<file path="src/rtl/q_policy_walker_pkg.sv">
// Shared maze constants and types for the Q-learning core and the policy walker.
package q_maze_pkg;

  localparam int unsigned ROWS          = 6;
  localparam int unsigned COLS          = 6;
  localparam int unsigned NUM_STATES    = ROWS * COLS + 1;
  localparam int unsigned INVALID_STATE = NUM_STATES - 1;
  localparam int unsigned STW           = 6;
  localparam int unsigned QW            = 32;

  typedef logic [STW-1:0] state_t;
  typedef logic signed [QW-1:0] q_t;

  typedef enum logic [1:0] {UP, DOWN, LEFT, RIGHT} action_t;
  typedef enum logic [1:0] {OK, LOOP, BOXED} walk_status_t;

  localparam state_t INVALID_ST = state_t'(INVALID_STATE);

endpackage

</file>
<file path="src/rtl/q_policy_walker_if.sv">
// Q-table read port and action stream of the policy walker.
import q_maze_pkg::*;

interface q_policy_walker_if #(
  parameter int unsigned QW = 32
);
  logic          q_rd_en;
  state_t        q_rd_state;
  logic [1:0]    q_rd_action;
  logic [QW-1:0] q_rd_data;

  logic          act_valid;
  logic          act_ready;
  logic [1:0]    act_dir;
  state_t        act_state;
  logic          act_last;

  // Walker side
  modport master (
    output q_rd_en, q_rd_state, q_rd_action,
    input  q_rd_data,
    output act_valid, act_dir, act_state, act_last,
    input  act_ready
  );

  // Table / consumer side
  modport slave (
    input  q_rd_en, q_rd_state, q_rd_action,
    output q_rd_data,
    input  act_valid, act_dir, act_state, act_last,
    output act_ready
  );
endinterface

</file>
<file path="src/rtl/q_policy_walker_next_state.sv">
// Maze move: (state, action) -> neighbour state, or INVALID_ST when off-grid.
import q_maze_pkg::*;

module q_next_state (
  input  state_t  state_i,
  input  action_t action_i,
  output state_t  next_o
);

  logic [31:0] s_w;
  logic [31:0] row_w;
  logic [31:0] col_w;

  // Row/column bounds decide whether the move stays on the grid
  always_comb begin
    next_o = INVALID_ST;
    s_w    = 32'(state_i);
    row_w  = s_w / COLS;
    col_w  = s_w % COLS;
    if (s_w < ROWS * COLS) begin
      unique case (action_i)
        UP:    if (row_w > 0)        next_o = state_t'(s_w - COLS);
        DOWN:  if (row_w < ROWS - 1) next_o = state_t'(s_w + COLS);
        LEFT:  if (col_w > 0)        next_o = state_t'(s_w - 1);
        RIGHT: if (col_w < COLS - 1) next_o = state_t'(s_w + 1);
        default: next_o = INVALID_ST;
      endcase
    end
  end

endmodule

</file>
<file path="src/rtl/q_policy_walker.sv">
// Greedy policy walker: follows argmax-Q actions from start to target over a frozen Q-table.
import q_maze_pkg::*;

module q_policy_walker #(
  parameter int unsigned QW        = 32,
  parameter int unsigned MAX_STEPS = 64,
  parameter int unsigned SW        = 7
) (
  input  logic                 clk,
  input  logic                 rst,
  input  logic                 start,
  input  state_t               start_state,
  input  state_t               target_state,
  input  logic [ROWS*COLS-1:0] blocked_mask,
  q_policy_walker_if.master    bus,
  output logic                 busy,
  output logic                 done,
  output logic [1:0]           status,
  output logic [SW-1:0]        path_len
);

  typedef enum logic [2:0] {S_IDLE, S_CHECK, S_READ, S_EMIT, S_FIN} fsm_t;

  fsm_t                  state_q;
  state_t                cur_q;
  state_t                tgt_q;
  logic [SW-1:0]         steps_q;
  logic [2:0]            rd_cnt_q;
  logic signed [QW-1:0]  bestq_q;
  action_t               best_a_q;
  state_t                best_nxt_q;
  logic                  have_cand_q;

  action_t               cmp_a;
  state_t                nbr;
  logic                  cur_blk;
  logic                  cand;
  logic                  take;
  logic                  fin_have;
  action_t               fin_a;
  state_t                fin_nxt;

  // Neighbour of the action whose read data is arriving this cycle
  q_next_state u_next (
    .state_i  (cur_q),
    .action_i (cmp_a),
    .next_o   (nbr)
  );

  // Argmax step: read data lags the read strobe by one cycle, so read count k compares action k-1
  always_comb begin
    cmp_a    = action_t'(rd_cnt_q[1:0] - 2'd1);
    cur_blk  = (cur_q < INVALID_ST) && blocked_mask[cur_q];
    cand     = (nbr != INVALID_ST) && !blocked_mask[nbr] && !cur_blk;
    take     = (state_q == S_READ) && (rd_cnt_q != 3'd0) && cand &&
               (!have_cand_q || ($signed(bus.q_rd_data) > bestq_q));
    fin_have = have_cand_q | take;
    fin_a    = take ? cmp_a : best_a_q;
    fin_nxt  = take ? nbr   : best_nxt_q;
  end

  // Walk FSM with registered outputs
  always_ff @(posedge clk or posedge rst) begin
    if (rst) begin
      state_q         <= S_IDLE;
      cur_q           <= '0;
      tgt_q           <= '0;
      steps_q         <= '0;
      rd_cnt_q        <= '0;
      bestq_q         <= '0;
      best_a_q        <= UP;
      best_nxt_q      <= '0;
      have_cand_q     <= 1'b0;
      bus.q_rd_en     <= 1'b0;
      bus.q_rd_state  <= '0;
      bus.q_rd_action <= '0;
      bus.act_valid   <= 1'b0;
      bus.act_dir     <= '0;
      bus.act_state   <= '0;
      bus.act_last    <= 1'b0;
      busy            <= 1'b0;
      done            <= 1'b0;
      status          <= '0;
      path_len        <= '0;
    end else begin
      unique case (state_q)
        S_IDLE: begin
          done <= 1'b0;
          if (start) begin
            cur_q   <= start_state;
            tgt_q   <= target_state;
            steps_q <= '0;
            busy    <= 1'b1;
            state_q <= S_CHECK;
          end
        end

        S_CHECK: begin
          if (cur_q == tgt_q) begin
            done     <= 1'b1;
            busy     <= 1'b0;
            status   <= OK;
            path_len <= steps_q;
            state_q  <= S_FIN;
          end else if (steps_q == SW'(MAX_STEPS)) begin
            done     <= 1'b1;
            busy     <= 1'b0;
            status   <= LOOP;
            path_len <= steps_q;
            state_q  <= S_FIN;
          end else begin
            rd_cnt_q        <= '0;
            have_cand_q     <= 1'b0;
            bus.q_rd_en     <= 1'b1;
            bus.q_rd_state  <= cur_q;
            bus.q_rd_action <= UP;
            state_q         <= S_READ;
          end
        end

        S_READ: begin
          rd_cnt_q    <= rd_cnt_q + 3'd1;
          have_cand_q <= fin_have;
          best_a_q    <= fin_a;
          best_nxt_q  <= fin_nxt;
          if (take) bestq_q <= $signed(bus.q_rd_data);
          if (rd_cnt_q < 3'd3) begin
            bus.q_rd_action <= rd_cnt_q[1:0] + 2'd1;
          end else begin
            bus.q_rd_en <= 1'b0;
          end
          if (rd_cnt_q == 3'd4) begin
            if (fin_have) begin
              bus.act_valid <= 1'b1;
              bus.act_dir   <= fin_a;
              bus.act_state <= cur_q;
              bus.act_last  <= (fin_nxt == tgt_q);
              state_q       <= S_EMIT;
            end else begin
              done     <= 1'b1;
              busy     <= 1'b0;
              status   <= BOXED;
              path_len <= steps_q;
              state_q  <= S_FIN;
            end
          end
        end

        S_EMIT: begin
          if (bus.act_ready) begin
            bus.act_valid <= 1'b0;
            cur_q         <= best_nxt_q;
            steps_q       <= steps_q + 1'b1;
            state_q       <= S_CHECK;
          end
        end

        S_FIN: begin
          done    <= 1'b0;
          state_q <= S_IDLE;
        end

        default: state_q <= S_IDLE;
      endcase
    end
  end

endmodule

</file>
<file path="src/flat_wrapper.sv">
// flat-port wrapper written by rule: the top's interface ports become plain ports
module q_policy_walker_flat 
#(
  parameter int unsigned QW        = 32,
  parameter int unsigned MAX_STEPS = 64,
  parameter int unsigned SW        = 7
)
  (clk, rst, start, start_state, target_state, blocked_mask, busy, done, status, path_len, bus_q_rd_en, bus_q_rd_state, bus_q_rd_action, bus_q_rd_data, bus_act_valid, bus_act_dir, bus_act_state, bus_act_last, bus_act_ready);
  q_policy_walker_if #(.QW(QW)) bus_i ();
  input  logic clk;
  input  logic rst;
  input  logic start;
  input  state_t start_state;
  input  state_t target_state;
  input  logic [ROWS*COLS-1:0] blocked_mask;
  output logic busy;
  output logic done;
  output logic [1:0] status;
  output logic [SW-1:0] path_len;
  output wire logic [$bits(bus_i.q_rd_en)-1:0] bus_q_rd_en;
  output wire logic [$bits(bus_i.q_rd_state)-1:0] bus_q_rd_state;
  output wire logic [$bits(bus_i.q_rd_action)-1:0] bus_q_rd_action;
  input wire logic [$bits(bus_i.q_rd_data)-1:0] bus_q_rd_data;
  output wire logic [$bits(bus_i.act_valid)-1:0] bus_act_valid;
  output wire logic [$bits(bus_i.act_dir)-1:0] bus_act_dir;
  output wire logic [$bits(bus_i.act_state)-1:0] bus_act_state;
  output wire logic [$bits(bus_i.act_last)-1:0] bus_act_last;
  input wire logic [$bits(bus_i.act_ready)-1:0] bus_act_ready;
  assign bus_q_rd_en = bus_i.q_rd_en;
  assign bus_q_rd_state = bus_i.q_rd_state;
  assign bus_q_rd_action = bus_i.q_rd_action;
  assign bus_i.q_rd_data = bus_q_rd_data;
  assign bus_act_valid = bus_i.act_valid;
  assign bus_act_dir = bus_i.act_dir;
  assign bus_act_state = bus_i.act_state;
  assign bus_act_last = bus_i.act_last;
  assign bus_i.act_ready = bus_act_ready;
  q_policy_walker #(.QW(QW), .MAX_STEPS(MAX_STEPS), .SW(SW)) u_core (.clk(clk), .rst(rst), .start(start), .start_state(start_state), .target_state(target_state), .blocked_mask(blocked_mask), .bus(bus_i), .busy(busy), .done(done), .status(status), .path_len(path_len));
endmodule
</file>
<file path="config.mk">
export PLATFORM = asap7
export DESIGN_NAME = q_policy_walker_flat
export DESIGN_NICKNAME = d
export VERILOG_FILES = /design/src/rtl/q_policy_walker_pkg.sv /design/src/rtl/q_policy_walker_if.sv /design/src/rtl/q_policy_walker_next_state.sv /design/src/rtl/q_policy_walker.sv /design/src/flat_wrapper.sv
export SDC_FILE = /design/constraint.sdc
export NUM_CORES = 1
export LEC_CHECK = 0
export ABC_AREA = 1
export BUFFER_PORTS_ARGS = -buffer_cell BUFx2_ASAP7_75t_R
export CAP_MARGIN = 10
export CORE_MARGIN = 1.5
export CORE_UTILIZATION = 40
export CORNER = BC
export CTS_CLUSTER_DIAMETER = 15
export DETAILED_ROUTE_END_ITERATION = 12
export GPL_ROUTABILITY_DRIVEN = 0
export SLEW_MARGIN = 40
export SYNTH_ARGS = -nofsm -noshare
export SYNTH_HDL_FRONTEND = slang
export SYNTH_SLANG_ARGS = --single-unit
</file>
<file path="constraint.sdc">
# times in ps, capacitances in fF
create_clock -name clk -period 610 [get_ports clk]
set_input_delay 122 -clock clk [delete_from_list [all_inputs] [get_ports clk]]
set_output_delay 122 -clock clk [all_outputs]
set_load 1 [all_outputs]
</file>
* Yosys cells after proc, flatten, opt, wreduce, memory -nomap -nowiden
Cells that the tools add are included.
** Word-level totals
- Flip-flop bits (word level) :: 96
- Input port bits :: 84
- Output and inout bits :: 30
- Logic and storage cells :: 161
** Operators by class
- Add/subtract/negate cells :: 8
- Divide/modulo/power cells :: 2
- $lt $le $gt $ge :: 10
- Eq/ne operators :: 22
- Muxes and demuxes :: 64
- Bitwise operators :: 3
- Reduce and logical (&&, ||, !) cells :: 32
** Operator list (number)
- $gt A32 B1 Y1 const B :: 2
- $lt A32 B3 Y1 const B :: 2
- $mux W6 :: 8
- $mux W7 :: 6
- $div A6 B3 Y32 const B :: 1
- $gt A32 B32 Y1 :: 1
- $mod A6 B3 Y32 const B :: 1
- $pmux W7 S2 :: 2
- $mux W3 :: 8
- $pmux W6 S4 :: 1
- $reduce_and A4 Y1 :: 5
- $mux W1 :: 19
- $mux W2 :: 8
- $ne A2 B2 Y1 const B :: 8
- $reduce_and A3 Y1 :: 5
- $lt A6 B7 Y1 const B :: 2
- $bmux W1 S6 :: 2
- $eq A6 B6 Y1 :: 2
- $lt A6 B6 Y1 const B :: 2
- $pmux W3 S4 :: 1
- $pmux W6 S2 :: 1
- $reduce_bool A3 Y1 :: 3
- $pmux W2 S2 :: 2
- $add A7 B1 Y7 const B :: 1
- 31 further kinds :: 48

* Logic depth before layout (Yosys ltp)
Gate-level depths: netlist of the first run.
- Depth in word-level cells :: 16
- Gate-level depth with buffers :: 26
- Mapped depth without buffers :: 23

* Modules after synthesis
Synthesis of the first run repeated with hierarchy kept, for this count alone.
** Unflattened totals
- Cell total of the unflattened synthesis :: 934
- Area, all modules :: 114.147 µm²
** By module, submodules not included
- q_policy_walker :: instances 1, cells an instance 818, area an instance 102.541 µm², sequential area each 36.392 µm²
- q_next_state :: instances 1, cells an instance 116, area an instance 11.606 µm², sequential area each 0.000 µm²

* Least setup slack after synthesis of the first run
No wires, ideal clock.
- Kind :: register to register
- Start point :: register u_core.cur_q[4]
- End point :: register u_core.path_len[0]
- Library setup time :: 15.3 ps
- Arrival time :: 424.9 ps
- Data required time :: 594.7 ps
- Setup slack :: 169.8 ps
- Stages on the path, launching flop included :: 26
- Buffers on the path :: 4
- Clock period less this slack :: 440.2 ps
- Path through :: DFFASRHQNx1 -> INVx2 -> BUFx4f -> OAI21x1 -> OAI21x1 -> OAI21x1 -> AOI21x1 -> INVx2 -> NOR2x2 -> AOI21x1 -> NAND2x2 -> AOI21x1 -> BUFx4f -> OAI21x1 -> AOI21x1 -> NOR2x1 -> AOI21x1 -> OAI21x1 -> BUFx6f -> NAND2x2 -> NAND2x2 -> OR2x2 -> AOI21x1 -> BUFx6f -> NAND2x2 -> OAI21x1
** On the way
- Longest elaborated chain between the ends :: 15
- Elaborated cells on any way between the ends :: 37
- Classes of those cells :: add/sub (4); div (2); order compare (6); eq/ne (4); mux (12); bitwise (1); reduce/logical (8)
** RTL lines
- start, declared :: RTL line q_policy_walker.sv:25 : state_t cur_q;
- start signal, assigned :: RTL line q_policy_walker.sv:90 : cur_q <= start_state;
- start signal, assigned :: RTL line q_policy_walker.sv:152 : cur_q <= best_nxt_q;
- $mod A6 B3 Y32 / $div A6 B3 Y32 (equally long branches) :: RTL line q_policy_walker_next_state.sv:19, q_policy_walker_next_state.sv:18
- $lt A32 B3 Y1 (tied with other cells) :: RTL line q_policy_walker_next_state.sv:25 : RIGHT: if (col_w < COLS - 1) next_o = state_t'(s_w + 1);
- $mux W6, on equally long branches
- $pmux W6 S4 :: RTL line q_policy_walker_next_state.sv:21 : unique case (action_i)
- $mux W6 :: RTL line q_policy_walker_next_state.sv:20 : if (s_w < ROWS * COLS) begin
- $bmux W1 S6 :: RTL line q_policy_walker.sv:54 : cand = (nbr != INVALID_ST) && !blocked_mask[nbr] && !cur_blk;
- $mux W1 (implied by the code) :: RTL line q_policy_walker.sv:54
- $logic_not A1 Y1 :: RTL line q_policy_walker.sv:54
- $logic_and A1 B1 Y1 (2 in a row) :: RTL line q_policy_walker.sv:54
- $logic_and A1 B1 Y1 (2 in a row) :: RTL line q_policy_walker.sv:55 : take = (state_q == S_READ) && (rd_cnt_q != 3'd0) && cand &&
- $or A1 B1 Y1 :: RTL line q_policy_walker.sv:57 : fin_have = have_cand_q | take;
- $ne A2 B2 Y1 (no source line)
- $reduce_and A4 Y1 (no source line)
- end signal, assigned :: RTL line q_policy_walker.sv:103 : path_len <= steps_q;
- end signal, assigned :: RTL line q_policy_walker.sv:109 : path_len <= steps_q;
- end signal, assigned :: RTL line q_policy_walker.sv:143 : path_len <= steps_q;
- end, declared :: RTL line q_policy_walker.sv:19 : output logic [SW-1:0] path_len
Several ways; a longest one is shown, not always the timed one. The select of a mux whose other input is x is not followed.
A chain may end at the register's enable or synchronous reset.

* Worst setup path after layout of the first run
- Start point :: register u_core.cur_q[5]
- End point :: register, netlist name u_core.bus.act_dir[0]
** On the way
- Longest elaborated chain between the ends :: 14
- Elaborated cells on any way between the ends :: 33
- Classes of those cells :: add/sub (4); div (2); order compare (6); eq/ne (1); mux (11); bitwise (1); reduce/logical (8)
** RTL lines (RTL line)
- $mod A6 B3 Y32 / $div A6 B3 Y32 (equally long branches) :: q_policy_walker_next_state.sv:19, q_policy_walker_next_state.sv:18
- $lt A32 B3 Y1 (tied with other cells) :: q_policy_walker_next_state.sv:25
- $mux W6, on equally long branches
- $pmux W6 S4 :: q_policy_walker_next_state.sv:21
- $mux W6 :: q_policy_walker_next_state.sv:20
- $bmux W1 S6 :: q_policy_walker.sv:54
- $mux W1 (implied by the code) :: q_policy_walker.sv:54
- $logic_not A1 Y1 :: q_policy_walker.sv:54
- $logic_and A1 B1 Y1 :: q_policy_walker.sv:54
- $logic_and A1 B1 Y1 * :: q_policy_walker.sv:54
- $logic_and A1 B1 Y1 * (2 in a row) :: q_policy_walker.sv:55
- $or A1 B1 Y1 :: q_policy_walker.sv:57
- $reduce_and A3 Y1 (no source line)
Every way passes the cells marked *; elsewhere a longest branch is shown, timed or not. The select of a mux whose other input is x is not followed.

==> results of run 1 <==
[layout by cell type (no fill, tap or decap), drive strengths merged]
| cell | count |
|---|---|
| MAJ | 5 |
| OR4 | 1 |
| OA211 | 9 |
| AO22 | 7 |
| DFFASRHQN | 96 |
| OR2 | 5 |
| BUF | 140 |
| OR3 | 2 |
| INV | 184 |
| NAND2 | 91 |
| AOI211 | 6 |
| AOI21 | 49 |
| OA21 | 19 |
| NOR3 | 1 |
| OAI21 | 71 |
| CKINVDC | 1 |
| AND4 | 1 |
| AO21 | 113 |
| AND5 | 1 |
| OR5 | 2 |
| AOI22 | 5 |
| AND2 | 43 |
| NOR2 | 113 |
| AND3 | 44 |
| AOI221 | 1 |
| NAND3 | 14 |
| TIEHI | 96 |
| AO32 | 7 |
| XOR2 | 14 |
| AO221 | 7 |
| XNOR2 | 2 |
[critical path: cells and delay by family, from the launching register on]
kind | cells | cell delay, ps
DFF | 1 | 79
and+or+nand+nor | 7 | 151
AOI/OAI and AO/OA | 10 | 231
buffers and inverters | 2 | 40
[stage by stage]
stage	hold slack [ps]	instance area, sq um	setup WS [ps]	total power, mW	utilization (%)
detailed placement	36.8	128	68.8	1.95	46.1
global route	38.5	130	42.8	2.18	46.9
floorplan	35.4	118	170	1.81	-
finish	36.6	130	64.7	2.09	46.9
CTS	36.9	130	65.6	2.10	46.9
global placement	36.4	127	77.5	1.95	45.9
[metal layers]
metal / track usage, % / share of wire, % / vias to the layer above
M7: 0 / 0 / -
M6: 0 / 0 / 0
M5: 1.89 / 3.5 / 0
M4: 2.15 / 7.4 / 81
M3: 15.9 / 48 / 392
M2: 18.9 / 41 / 4641
M1: - / - / 3352
[cell type report]
class                           instances  area [sq um]  area share (%)
Tie cell                               96          4.20            3.24
Clock buffer                           10          1.15           0.889
Inverter                              179          7.96            6.14
Clock inverter                          6         0.787           0.608
Sequential cell                        96          36.4            28.1
Timing Repair Buffer                  130          10.2            7.86
Tap cell                              122          3.56            2.75
Multi-Input combinational cell        633          65.3            50.4
[worst paths after layout]
path,from,end,slack [ps]
max reg2reg,u_core.cur_q[5],u_core.bus.act_dir[0],65
min,u_core.best_a_q[1],u_core.best_a_q[1],37
max,u_core.cur_q[5],u_core.bus.act_dir[0],65
min in group asynchronous,rst,u_core.bestq_q[23],78
min reg2reg,u_core.best_a_q[1],u_core.best_a_q[1],37
max in group asynchronous,rst,u_core.bus.q_rd_state[4],435
[state kept, by name, summed over array words and instances (netlist names)]
signal	cells
u_core.bestq_q	32
u_core.state_q	3
u_core.done	1
u_core.bus.act_last	1
u_core.bus.q_rd_action	2
u_core.rd_cnt_q	3
u_core.best_a_q	2
u_core.bus.act_state	6
u_core.steps_q	7
u_core.bus.q_rd_en	1
u_core.busy	1
u_core.status	2
u_core.bus.q_rd_state	6
u_core.have_cand_q	1
u_core.cur_q	6
u_core.bus.act_dir	2
u_core.best_nxt_q	6
u_core.bus.act_valid	1
u_core.path_len	7
u_core.tgt_q	6
[kinds of logic after synthesis]
logic type | count (synthesis) | share of synthesized area (%)
AO/OA/AOI/OAI | 294 | 28.0
XOR/XNOR | 16 | 2.28
AND/OR/NAND/NOR | 318 | 26.8
adder cells (fa/ha/maj) | 5 | 0.579
buffers and inverters | 217 | 10.2
other | 1 | 0.0386
flip-flops | 96 | 32.1
[power breakdown]
group | internal, mW | leakage, nW | switching (mW)
Sequential | 0.356 | 10.6 | 0.0965
Clock | 0.0542 | 1.37 | 0.0899
Combinational | 0.574 | 53.1 | 0.918
==> qor.tcl, run 1 <==
set qor(cts_htree_levels) 3
set qor(placeable_core_region_sq_um) 277
set qor(layout.nets) 1229
set qor(starting_density_of_the_core_pct) 41.0
set qor(holdPathStages) 1
set qor(wl_m4_um) 189
set qor(slowest_stage) {DFFASRHQNx1}
set qor(maximum_buffer_depth_of_the_clock_tree) 2
set qor(worst-endpoint-required_ps) 647
set qor(syn_inst) 947
set qor(cts_setup_buffers) 0
set qor(most_area_hungry_cell_type_in_the_yosys_netlist) {DFFASRHQNx1}
set qor(post_synth_instance_area_sq_um) 113
set qor(ant_nets) 0
set qor(route.detailed.wl_per_inst_um) 2.00
set qor(synth_warnings) 1
set qor(worstPathMaxFanout) 29
set qor(m3WireLength_um) 1220
set qor(largest_net_degree_at_the_start_of_global_routing) 40
set qor(cts_hold_buffers) 0
set qor(clk_pin_slew_ps) 22
set qor(timing.final.max_slew_violations) 0
set qor(finalWorstPathRequiredPeriod_ps) 545
set qor(report.final.hold_viol_count) 0
set qor(synth_largest_type_area_fraction_pct) 32.1
set qor(pwr_density_cell_nw_per_um2) 16100
set qor(globalRoute.totalOverflow) 0
set qor(slew_headroom_pct) 54.4
set qor(postSynth.asyncResetShare_pct) 100
set qor(post_cts_resized) 0
set qor(drive_gt1_share_pct) 24.2
set qor(worst_path_largest_cell_delay_ps) 79
set qor(synth_seq_cells) 96
set qor(vias) 8466
set qor(max-vdd-ir-drop_mv) 4.57
set qor(count_of_distinct_cell_types_in_the_synthesized_netlist) 41
set qor(avgViaCountPerCell) 6.66
set qor(initial_drc_count) 178
set qor(drt_pass1_iterations) 3
set qor(placement.io_buffers) 113
set qor(floorplan.die_area_sq_um) 394
set qor(n_fill_cell) 1551
set qor(rsz_0062_raised_after_global_routing) {no}
set qor(reg2reg_depth) 19
set qor(holdCritPathClass) {register to register}
set qor(grt_pass1_vias) 7882
set qor(worst_clock_skew_ps) 5.72
set qor(cp_cell_sequence) {BUFx3, OAI21x1, NAND3x2, OAI21x1, NOR3x1, NOR2x2, AOI21x1, NAND2x2, AOI21x1, OAI21x1, NOR2x1, OAI21x1, AOI21x1, INVx1, AOI21x1, NOR2x2, NOR2x1, AO21x2, AO21x1}
set qor(criticalPathCategory) {register to register}
set qor(dieWidth_um) 19.8
set qor(maxCapViolCount) 0
set qor(endpoint_kind) {register}
set qor(synth.top_cells.by_count) {172 x INVx1, 107 x NOR2x1, 106 x AO21x1}
set qor(io_pins) 114
set qor(final_min_period_over_clock_period_pct) 89.4
set qor(clock_sink_count) 96
set qor(worst_margin_pin_slew_ps) 146
set qor(grt_util_all_layers_pct) 7.95
set qor(post-dp-hpwl_um) 2040
set qor(fin_cells) 1272
set qor(synth.most_common_cell) {INVx1}
set qor(worst_path_arrival_time_ps) 582
set qor(status) {finished, final reports clean}
set qor(cellLeakagePower_nw) 65.1
set qor(synthTopCellsByArea) {DFFASRHQNx1 32%, NOR2x1 8.3%, AO21x1 8.2%, OAI21x1 7.3%, INVx1 6.6%}
set qor(synthesis_to_layout_area_growth_pct) 14.3
set qor(grt_first_pass_wirelength_um) 4050
set qor(drc) 0
set qor(critical_path.startpoint_type) {register}
set qor(ys_dominant_reg_cell) {DFFASRHQNx1}
set qor(route.layer.m2.wl_um) 1040
set qor(clk_root_buffer_cell) {BUFx4}
set qor(floorplan.rows) 61
set qor(setup_viol_count_final) 0
set qor(setup_total_negative_slack_ps) 0
set qor(synth.yosys.seq_area_share_pct) 32.1
set qor(cts-buffers-inserted) 9
set qor(wirelength_um) 2540
set qor(number_of_diodes) 0
set qor(dpl.cell_count) 1256
set qor(clkLatencyLatePin_ps) 51
set qor(fmaxAchievable_mhz) 1830
set qor(tritoncts_clock_tree) {done}
set qor(die_h_um) 19.8
set qor(post_synth.cell_area_avg_sq_um) 0.120
Note: power is estimated with default switching activity, not from simulation.
==> run 2, diff against run 1 <==
CAP_MARGIN = 40   (was 10)
clock period = 485 ps   (was 610 ps; I/O delays follow)
==> qor.tcl, run 2 (synthesized netlist as in run 1, its figures left out) <==
set qor(worst_path_arrival_time_ps) 503 ;# -79 ps
set qor(m3WireLength_um) 1220 ;# +0.16%
set qor(setup_total_negative_slack_ps) 0 ;# unchanged
set qor(most-common-layout-cells) {170 x INVx1, 113 x BUFx2, 107 x NOR2x1}
set qor(grt_util_all_layers_pct) 7.99 ;# +0.037 points
set qor(floorplan.die_area_sq_um) 394 ;# unchanged
set qor(io_pins) 114 ;# unchanged
set qor(holdCritStartpoint) {u_core.best_a_q[1]}
set qor(max_flop_register) {u_core.bestq_q}
set qor(biggest_registers_after_layout) {u_core.bestq_q x32, u_core.path_len x7, u_core.steps_q x7}
set qor(layout_commonest_cell) {INVx1}
set qor(cts_htree_levels) 3 ;# unchanged
set qor(critical_path.startpoint_type) {register}
set qor(cellLeakagePower_nw) 65.9 ;# +1.3%
set qor(placement.io_buffers) 113 ;# unchanged
set qor(number_of_flip_flops_in_the_largest_register) 32 ;# unchanged
set qor(clock_sink_count) 96 ;# unchanged
set qor(clk_pin_slew_ps) 22 ;# about the same
set qor(grt_first_pass_wirelength_um) 4040 ;# -0.12%
set qor(worst_margin_pin_slew_ps) 142 ;# -4.24 ps
set qor(globalRoute.totalOverflow) 0 ;# unchanged
set qor(drive_gt1_share_pct) 25.0 ;# +0.80 points
set qor(synthesis_to_layout_area_growth_pct) 14.8
set qor(timing.final.max_slew_violations) 0 ;# unchanged
set qor(worstPathMaxFanout) 20 ;# -31%
set qor(critPathLaunch) {u_core.cur_q[5]}
set qor(holdCritPathClass) {register to register}
set qor(finalWorstPathRequiredPeriod_ps) 467 ;# -77.8 ps
set qor(register_area_sq_um) 36.4 ;# unchanged
set qor(post-dp-hpwl_um) 2040 ;# about the same
set qor(largest_net_degree_at_the_start_of_global_routing) 56 ;# +40%
set qor(dpl.cell_count) 1261 ;# +0.40%
set qor(route.detailed.wl_per_inst_um) 2.00 ;# about the same
set qor(setup_viol_count_final) 0 ;# unchanged
set qor(worst-endpoint-required_ps) 521 ;# -126 ps
set qor(worst_path_largest_cell_delay_ps) 45 ;# -34 ps
set qor(vias) 8694 ;# +2.7%
set qor(wl_m4_um) 196 ;# +3.7%
set qor(grt_pass1_vias) 8010 ;# +1.6%
set qor(clk_root_buffer_cell) {BUFx4}
set qor(tritoncts_clock_tree) {done}
set qor(max-vdd-ir-drop_mv) 4.71 ;# +3.1%
set qor(slew_headroom_pct) 55.7 ;# +1.3 points
set qor(report.final.hold_viol_count) 0 ;# unchanged
set qor(fmaxAchievable_mhz) 2140 ;# +17%
set qor(avgViaCountPerCell) 6.78 ;# +1.8%
set qor(ant_nets) 0 ;# unchanged
set qor(maximum_buffer_depth_of_the_clock_tree) 2 ;# unchanged
set qor(cts-buffers-inserted) 9 ;# unchanged
set qor(pwr_density_cell_nw_per_um2) 20600 ;# +28%
set qor(clkLatencyLatePin_ps) 51 ;# about the same
set qor(fin_cells) 1283 ;# +0.86%
set qor(slowest_stage) {DFFASRHQNx1}
set qor(n_fill_cell) 1586 ;# +2.3%
set qor(final_min_period_over_clock_period_pct) 96.4 ;# +7.0 points
set qor(wirelength_um) 2560 ;# +0.91%
set qor(criticalPathCategory) {register to register}
set qor(worst-r2r-setup-slack_ps) 18 ;# -47 ps
set qor(starting_density_of_the_core_pct) 41.0 ;# unchanged
set qor(floorplan.rows) 61 ;# unchanged
set qor(crit_top_cell) {OAI21x1}
set qor(route.layer.m2.wl_um) 1050 ;# +1.2%
set qor(drc) 0 ;# unchanged
set qor(drt_pass1_iterations) 4 ;# +1
set qor(rsz_0062_raised_after_global_routing) {no}
set qor(worst_r2r_startpoint) {u_core.cur_q[5]}
set qor(die_h_um) 19.8 ;# unchanged
set qor(maxCapViolCount) 0 ;# unchanged
set qor(multi_input_logic_area_sq_um) 65.3 ;# unchanged
set qor(worst_clock_skew_ps) 4.61 ;# -1.11 ps
set qor(number_of_diodes) 0 ;# unchanged
set qor(endpoint_kind) {register}
set qor(dieWidth_um) 19.8 ;# unchanged
set qor(placeable_core_region_sq_um) 277 ;# unchanged
set qor(cp_cell_sequence) {BUFx6f, INVx3, OAI21x1, NAND3x2, OAI21x1, AOI21x1, INVx2, NOR2x2, AOI21x1, NAND2x2, INVx2, OAI21x1, AND3x1, OAI21x1, AOI21x1, OAI21x1, NAND2x2, NAND2x2, OR2x2, AOI21x1, BUFx6f, NAND2x2, OAI21x1}
set qor(layout.nets) 1241 ;# +0.98%
set qor(status) {finished, final reports clean}
set qor(initial_drc_count) 239 ;# +34%
[run 2: stage by stage]
stage / util (%) / hold WS (ps) / setup slack, ps / total power [mW] / cell area [sq um]
2_1_floorplan: - / 35.4 / 44.8 / 2.27 / 118
3_3_place_gp: 46.3 / 36.8 / 24.8 / 2.48 / 128
3_5_place_dp: 46.3 / 36.6 / 21.6 / 2.49 / 128
4_1_cts: 46.9 / 37.0 / 15.4 / 2.66 / 130
5_1_grt: 47.1 / 39.2 / 0.938 / 2.80 / 130
6_report: 47.1 / 36.7 / 17.5 / 2.69 / 130
[run 2: final timing paths]
kind | end | cells past startpoint
hold / removal | u_core.best_a_q[1] | 1
hold reg to reg | u_core.best_a_q[1] | 1
setup reg to reg | u_core.path_len[3] | 23
max in group asynchronous | u_core.bestq_q[3] | 3
min in group asynchronous | u_core.status[0] | 2
setup / recovery | u_core.path_len[3] | 23
[run 2: critical path: cells and delay by family (launching register included)]
kind | cells | cell delay [ps]
buffers and inverters | 5 | 78
flip-flops | 1 | 45
AND/OR/NAND/NOR | 8 | 135
AO/OA/AOI/OAI | 10 | 175
[run 2: power by group]
| part | switching, mW | internal, mW | total [mW] |
|---|---|---|---|
| combinational | 1.19 | 0.773 | 1.96 |
| clock | 0.108 | 0.0616 | 0.170 |
| sequential | 0.106 | 0.448 | 0.554 |
| total | 1.40 | 1.28 | 2.69 |
[run 2: area by class of cell]
| type | instances | area share (%) |
|---|---|---|
| inverter | 179 | 6.12 |
| clock buffer | 10 | 0.840 |
| tie | 96 | 3.22 |
| tap | 122 | 2.73 |
| sequential | 96 | 27.9 |
| timing repair buffer | 142 | 8.59 |
| multi-input combinational | 633 | 50.2 |
| clock inverter | 5 | 0.369 |
[run 2: per-layer routing]
metal  share of wire, %  GRT usage [%]  vias to the layer above
M2                   41           19.1                     4799
M6                    0              0                        0
M4                  7.6           2.15                       87
M7                    0              0                        -
M1                    -              -                     3377
M5                  3.6           1.83                        0
M3                   48           15.9                      431
[run 2: repair_timing]
item / 4_1_cts / 5_1_grt
setup buffers: 0 / 7
endpoints found under the setup margin: 0 / 10
hold buffers: 0 / 0
resized for setup: 0 / 1
==> run 3, diff against run 2 <==
BUFFER_PORTS_ARGS = unset   (was -buffer_cell BUFx2_ASAP7_75t_R)
DONT_BUFFER_PORTS = 1   (was unset)
==> qor.tcl, run 3 (synthesized netlist as in run 1, its figures left out) <==
set qor(setup_viol_count_final) 0 ;# unchanged
set qor(m2_track_demand_over_resource_in_global_routing_pct) 19.4 ;# +0.26 points
set qor(starting_density_of_the_core_pct) 41.0 ;# unchanged
set qor(critical_path.startpoint_type) {register}
set qor(ant_nets) 0 ;# unchanged
set qor(vias) 8158 ;# -6.2%
set qor(largest_net_degree_at_the_start_of_global_routing) 41 ;# -27%
set qor(criticalPathCategory) {register to register}
set qor(floorplan.rows) 61 ;# unchanged
set qor(clkLatencyLatePin_ps) 51 ;# about the same
set qor(tritoncts_clock_tree) {done}
set qor(setup_total_negative_slack_ps) 0 ;# unchanged
set qor(grt_pass1_vias) 7351 ;# -8.2%
set qor(clk_root_buffer_cell) {BUFx4}
set qor(drive_gt1_share_pct) 17.3 ;# -7.7 points
set qor(p_sw_mw) 1.39 ;# -1.3%
set qor(drt_pass1_iterations) 4 ;# unchanged
set qor(crit-reg2reg-capture) {u_core.bus.act_last}
set qor(cts-buffers-inserted) 9 ;# unchanged
set qor(p_seq_share_pct) 21.1 ;# +0.5 points
set qor(report.final.hold_viol_count) 0 ;# unchanged
set qor(rsz_0062_raised_after_global_routing) {no}
set qor(maxCapViolCount) 0 ;# unchanged
set qor(setup_slack_ps) 20.5 ;# +2.93 ps
set qor(grt_util_all_layers_pct) 7.90 ;# -0.091 points
set qor(cts_hold_buffers) 0 ;# unchanged
set qor(power_frac_clock_pct) 7.0 ;# +0.7 points
set qor(pwr_density_cell_nw_per_um2) 21500 ;# +4.2%
set qor(clock_sink_count) 96 ;# unchanged
set qor(worst_hold_path.endpoint) {u_core.best_a_q[1]}
set qor(holdCritPathClass) {register to register}
set qor(most-common-layout-cells) {171 x INVx1, 107 x NOR2x1, 106 x AO21x1}
set qor(worst_margin_pin_slew_ps) 113 ;# -28.4 ps
set qor(clk_pin_slew_ps) 21 ;# about the same
set qor(synthesis_to_layout_area_growth_pct) 8.56
set qor(io_pins) 114 ;# unchanged
set qor(initial_drc_count) 128 ;# -46%
set qor(worst_r2r_startpoint) {u_core.cur_q[5]}
set qor(drc) 0 ;# unchanged
set qor(global_route.peak_usage_layer) {M2}
set qor(slew_headroom_pct) 64.6 ;# +8.9 points
set qor(grt_use_m3_pct) 14.5 ;# -1.4 points
set qor(biggest_registers_after_layout) {u_core.bestq_q x32, u_core.path_len x7, u_core.steps_q x7}
set qor(status) {finished, final reports clean}
set qor(floorplan.die_area_sq_um) 394 ;# unchanged
set qor(hold-worst-slack_ps) 37.3 ;# +0.528 ps
set qor(endpoint_kind) {register}
set qor(cellInternalPower_mw) 1.26 ;# -1.7%
set qor(maximum_buffer_depth_of_the_clock_tree) 2 ;# unchanged
set qor(dieWidth_um) 19.8 ;# unchanged
set qor(worst-endpoint-required_ps) 522 ;# about the same
set qor(avgViaCountPerCell) 6.94 ;# +2.4%
set qor(die_h_um) 19.8 ;# unchanged
set qor(max-vdd-ir-drop_mv) 5.81 ;# +23%
set qor(max_flop_register) {u_core.bestq_q}
set qor(number_of_flip_flops_in_the_largest_register) 32 ;# unchanged
set qor(timing.final.max_slew_violations) 0 ;# unchanged
set qor(placement.io_buffers) 0 ;# -100%
set qor(cts_htree_levels) 3 ;# unchanged
set qor(worst-r2r-setup-slack_ps) 20 ;# +3 ps
set qor(cellLeakagePower_nw) 61.9 ;# -6.1%
set qor(wirelength_um) 2540 ;# -0.82%
set qor(worst_path_arrival_time_ps) 502 ;# -2 ps
set qor(m3WireLength_um) 1120 ;# -7.9%
set qor(grt_first_pass_wirelength_um) 3970 ;# -1.8%
set qor(holdPathStages) 1 ;# unchanged
set qor(reg2reg_depth) 23 ;# unchanged
set qor(layout_commonest_cell) {INVx1}
set qor(p_total_mw) 2.65 ;# -1.5%
set qor(finalWorstPathRequiredPeriod_ps) 465 ;# -2.93 ps
set qor(route.layer.m2.wl_um) 1050 ;# -0.76%
set qor(finish.utilization_pct) 44.5 ;# -2.6 points
set qor(power.combinational.fraction_pct) 71.9 ;# -1.2 points
set qor(swShare_pct) 52.3 ;# +0.094 points
set qor(final_min_period_over_clock_period_pct) 95.8 ;# -0.61 points
set qor(number_of_diodes) 0 ;# unchanged
set qor(holdCritStartpoint) {u_core.best_a_q[1]}
set qor(post-dp-hpwl_um) 2030 ;# -0.21%
set qor(fmaxAchievable_mhz) 2150 ;# +0.63%
set qor(place_ws_ps) 13.0 ;# -8.64 ps
set qor(layout.nets) 1133 ;# -8.7%
set qor(worst_clock_skew_ps) 3.94 ;# -0.676 ps
set qor(route.detailed.wl_per_inst_um) 2.16 ;# +8.2%
set qor(gr-usage-m4_pct) 2.39 ;# +0.24 points
set qor(worstPathMaxFanout) 39 ;# +95%
set qor(placeable_core_region_sq_um) 277 ;# unchanged
set qor(wl_m4_um) 226 ;# +15%
set qor(globalRoute.totalOverflow) 0 ;# unchanged
## run 3: worst max-delay path, stage by stage, from the launching register on
cell and delay (ps):
DFFASRHQNx1 59, INVx3 15, OAI21x1 15, NAND3x2 19, OAI21x1 22, AOI21x1 21
INVx2 12, NOR2x2 10, AOI21x1 23, NAND2x2 17, AOI21x1 13, BUFx3 26
AOI211x1 24, NOR2x1 15, NOR2x1 10, AOI21x1 11, OAI21x1 16, NAND2x2 11
BUFx4 37, NOR2x1 23, OAI21x1 11, NAND2x1 12, NAND3x1 9, OAI21x1 10
## run 3: how the worst max path moves through the flow
stage / cells after the start / to / start
2_1_floorplan: 25 / u_core.path_len[0] / u_core.cur_q[4]
3_3_place_gp: 23 / u_core.path_len[0] / u_core.cur_q[5]
3_5_place_dp: 23 / u_core.path_len[0] / u_core.cur_q[5]
4_1_cts: 23 / u_core.bus.act_last / u_core.cur_q[5]
5_1_grt: 23 / u_core.bus.act_last / u_core.cur_q[5]
6_report: 23 / u_core.bus.act_last / u_core.cur_q[5]
## run 3: metrics by stage
step / area [sq um] / instances
3_5_place_dp: 121 / 1153
2_1_floorplan: 118 / 1042
6_report: 123 / 1176
5_1_grt: 123 / 1176
4_1_cts: 122 / 1169
3_3_place_gp: 120 / 1151
## run 3: layout make-up
class | count | area [sq um]
tap | 122 | 3.56
inverter | 179 | 7.96
sequential | 96 | 36.4
clock inverter | 5 | 0.467
tie | 96 | 4.20
multi-input combinational | 633 | 65.3
fill | 1534 | 153
timing repair buffer | 34 | 3.86
clock buffer | 11 | 1.33
## run 3: routing by layer
layer	vias to the layer above	part of all wire, %
M1	3160	-
M2	4489	41
M3	415	44
M4	94	8.9
M5	0	5.7
M6	0	0
M7	-	0
## run 3: power groups by stage
stage | Clock, mW | Sequential [mW] | Combinational [mW]
final | 0.185 | 0.560 | 1.90
after global routing | 0.197 | 0.569 | 1.99
after CTS | 0.189 | 0.562 | 1.88
after detailed placement | 0 | 0.571 | 1.87
after global placement | 0 | 0.570 | 1.87
after floorplan | 0 | 0.555 | 1.72
## run 3: what timing repair did
action	CTS	global route
resized for setup	0	1
setup endpoints to repair	0	9
setup buffers	0	7
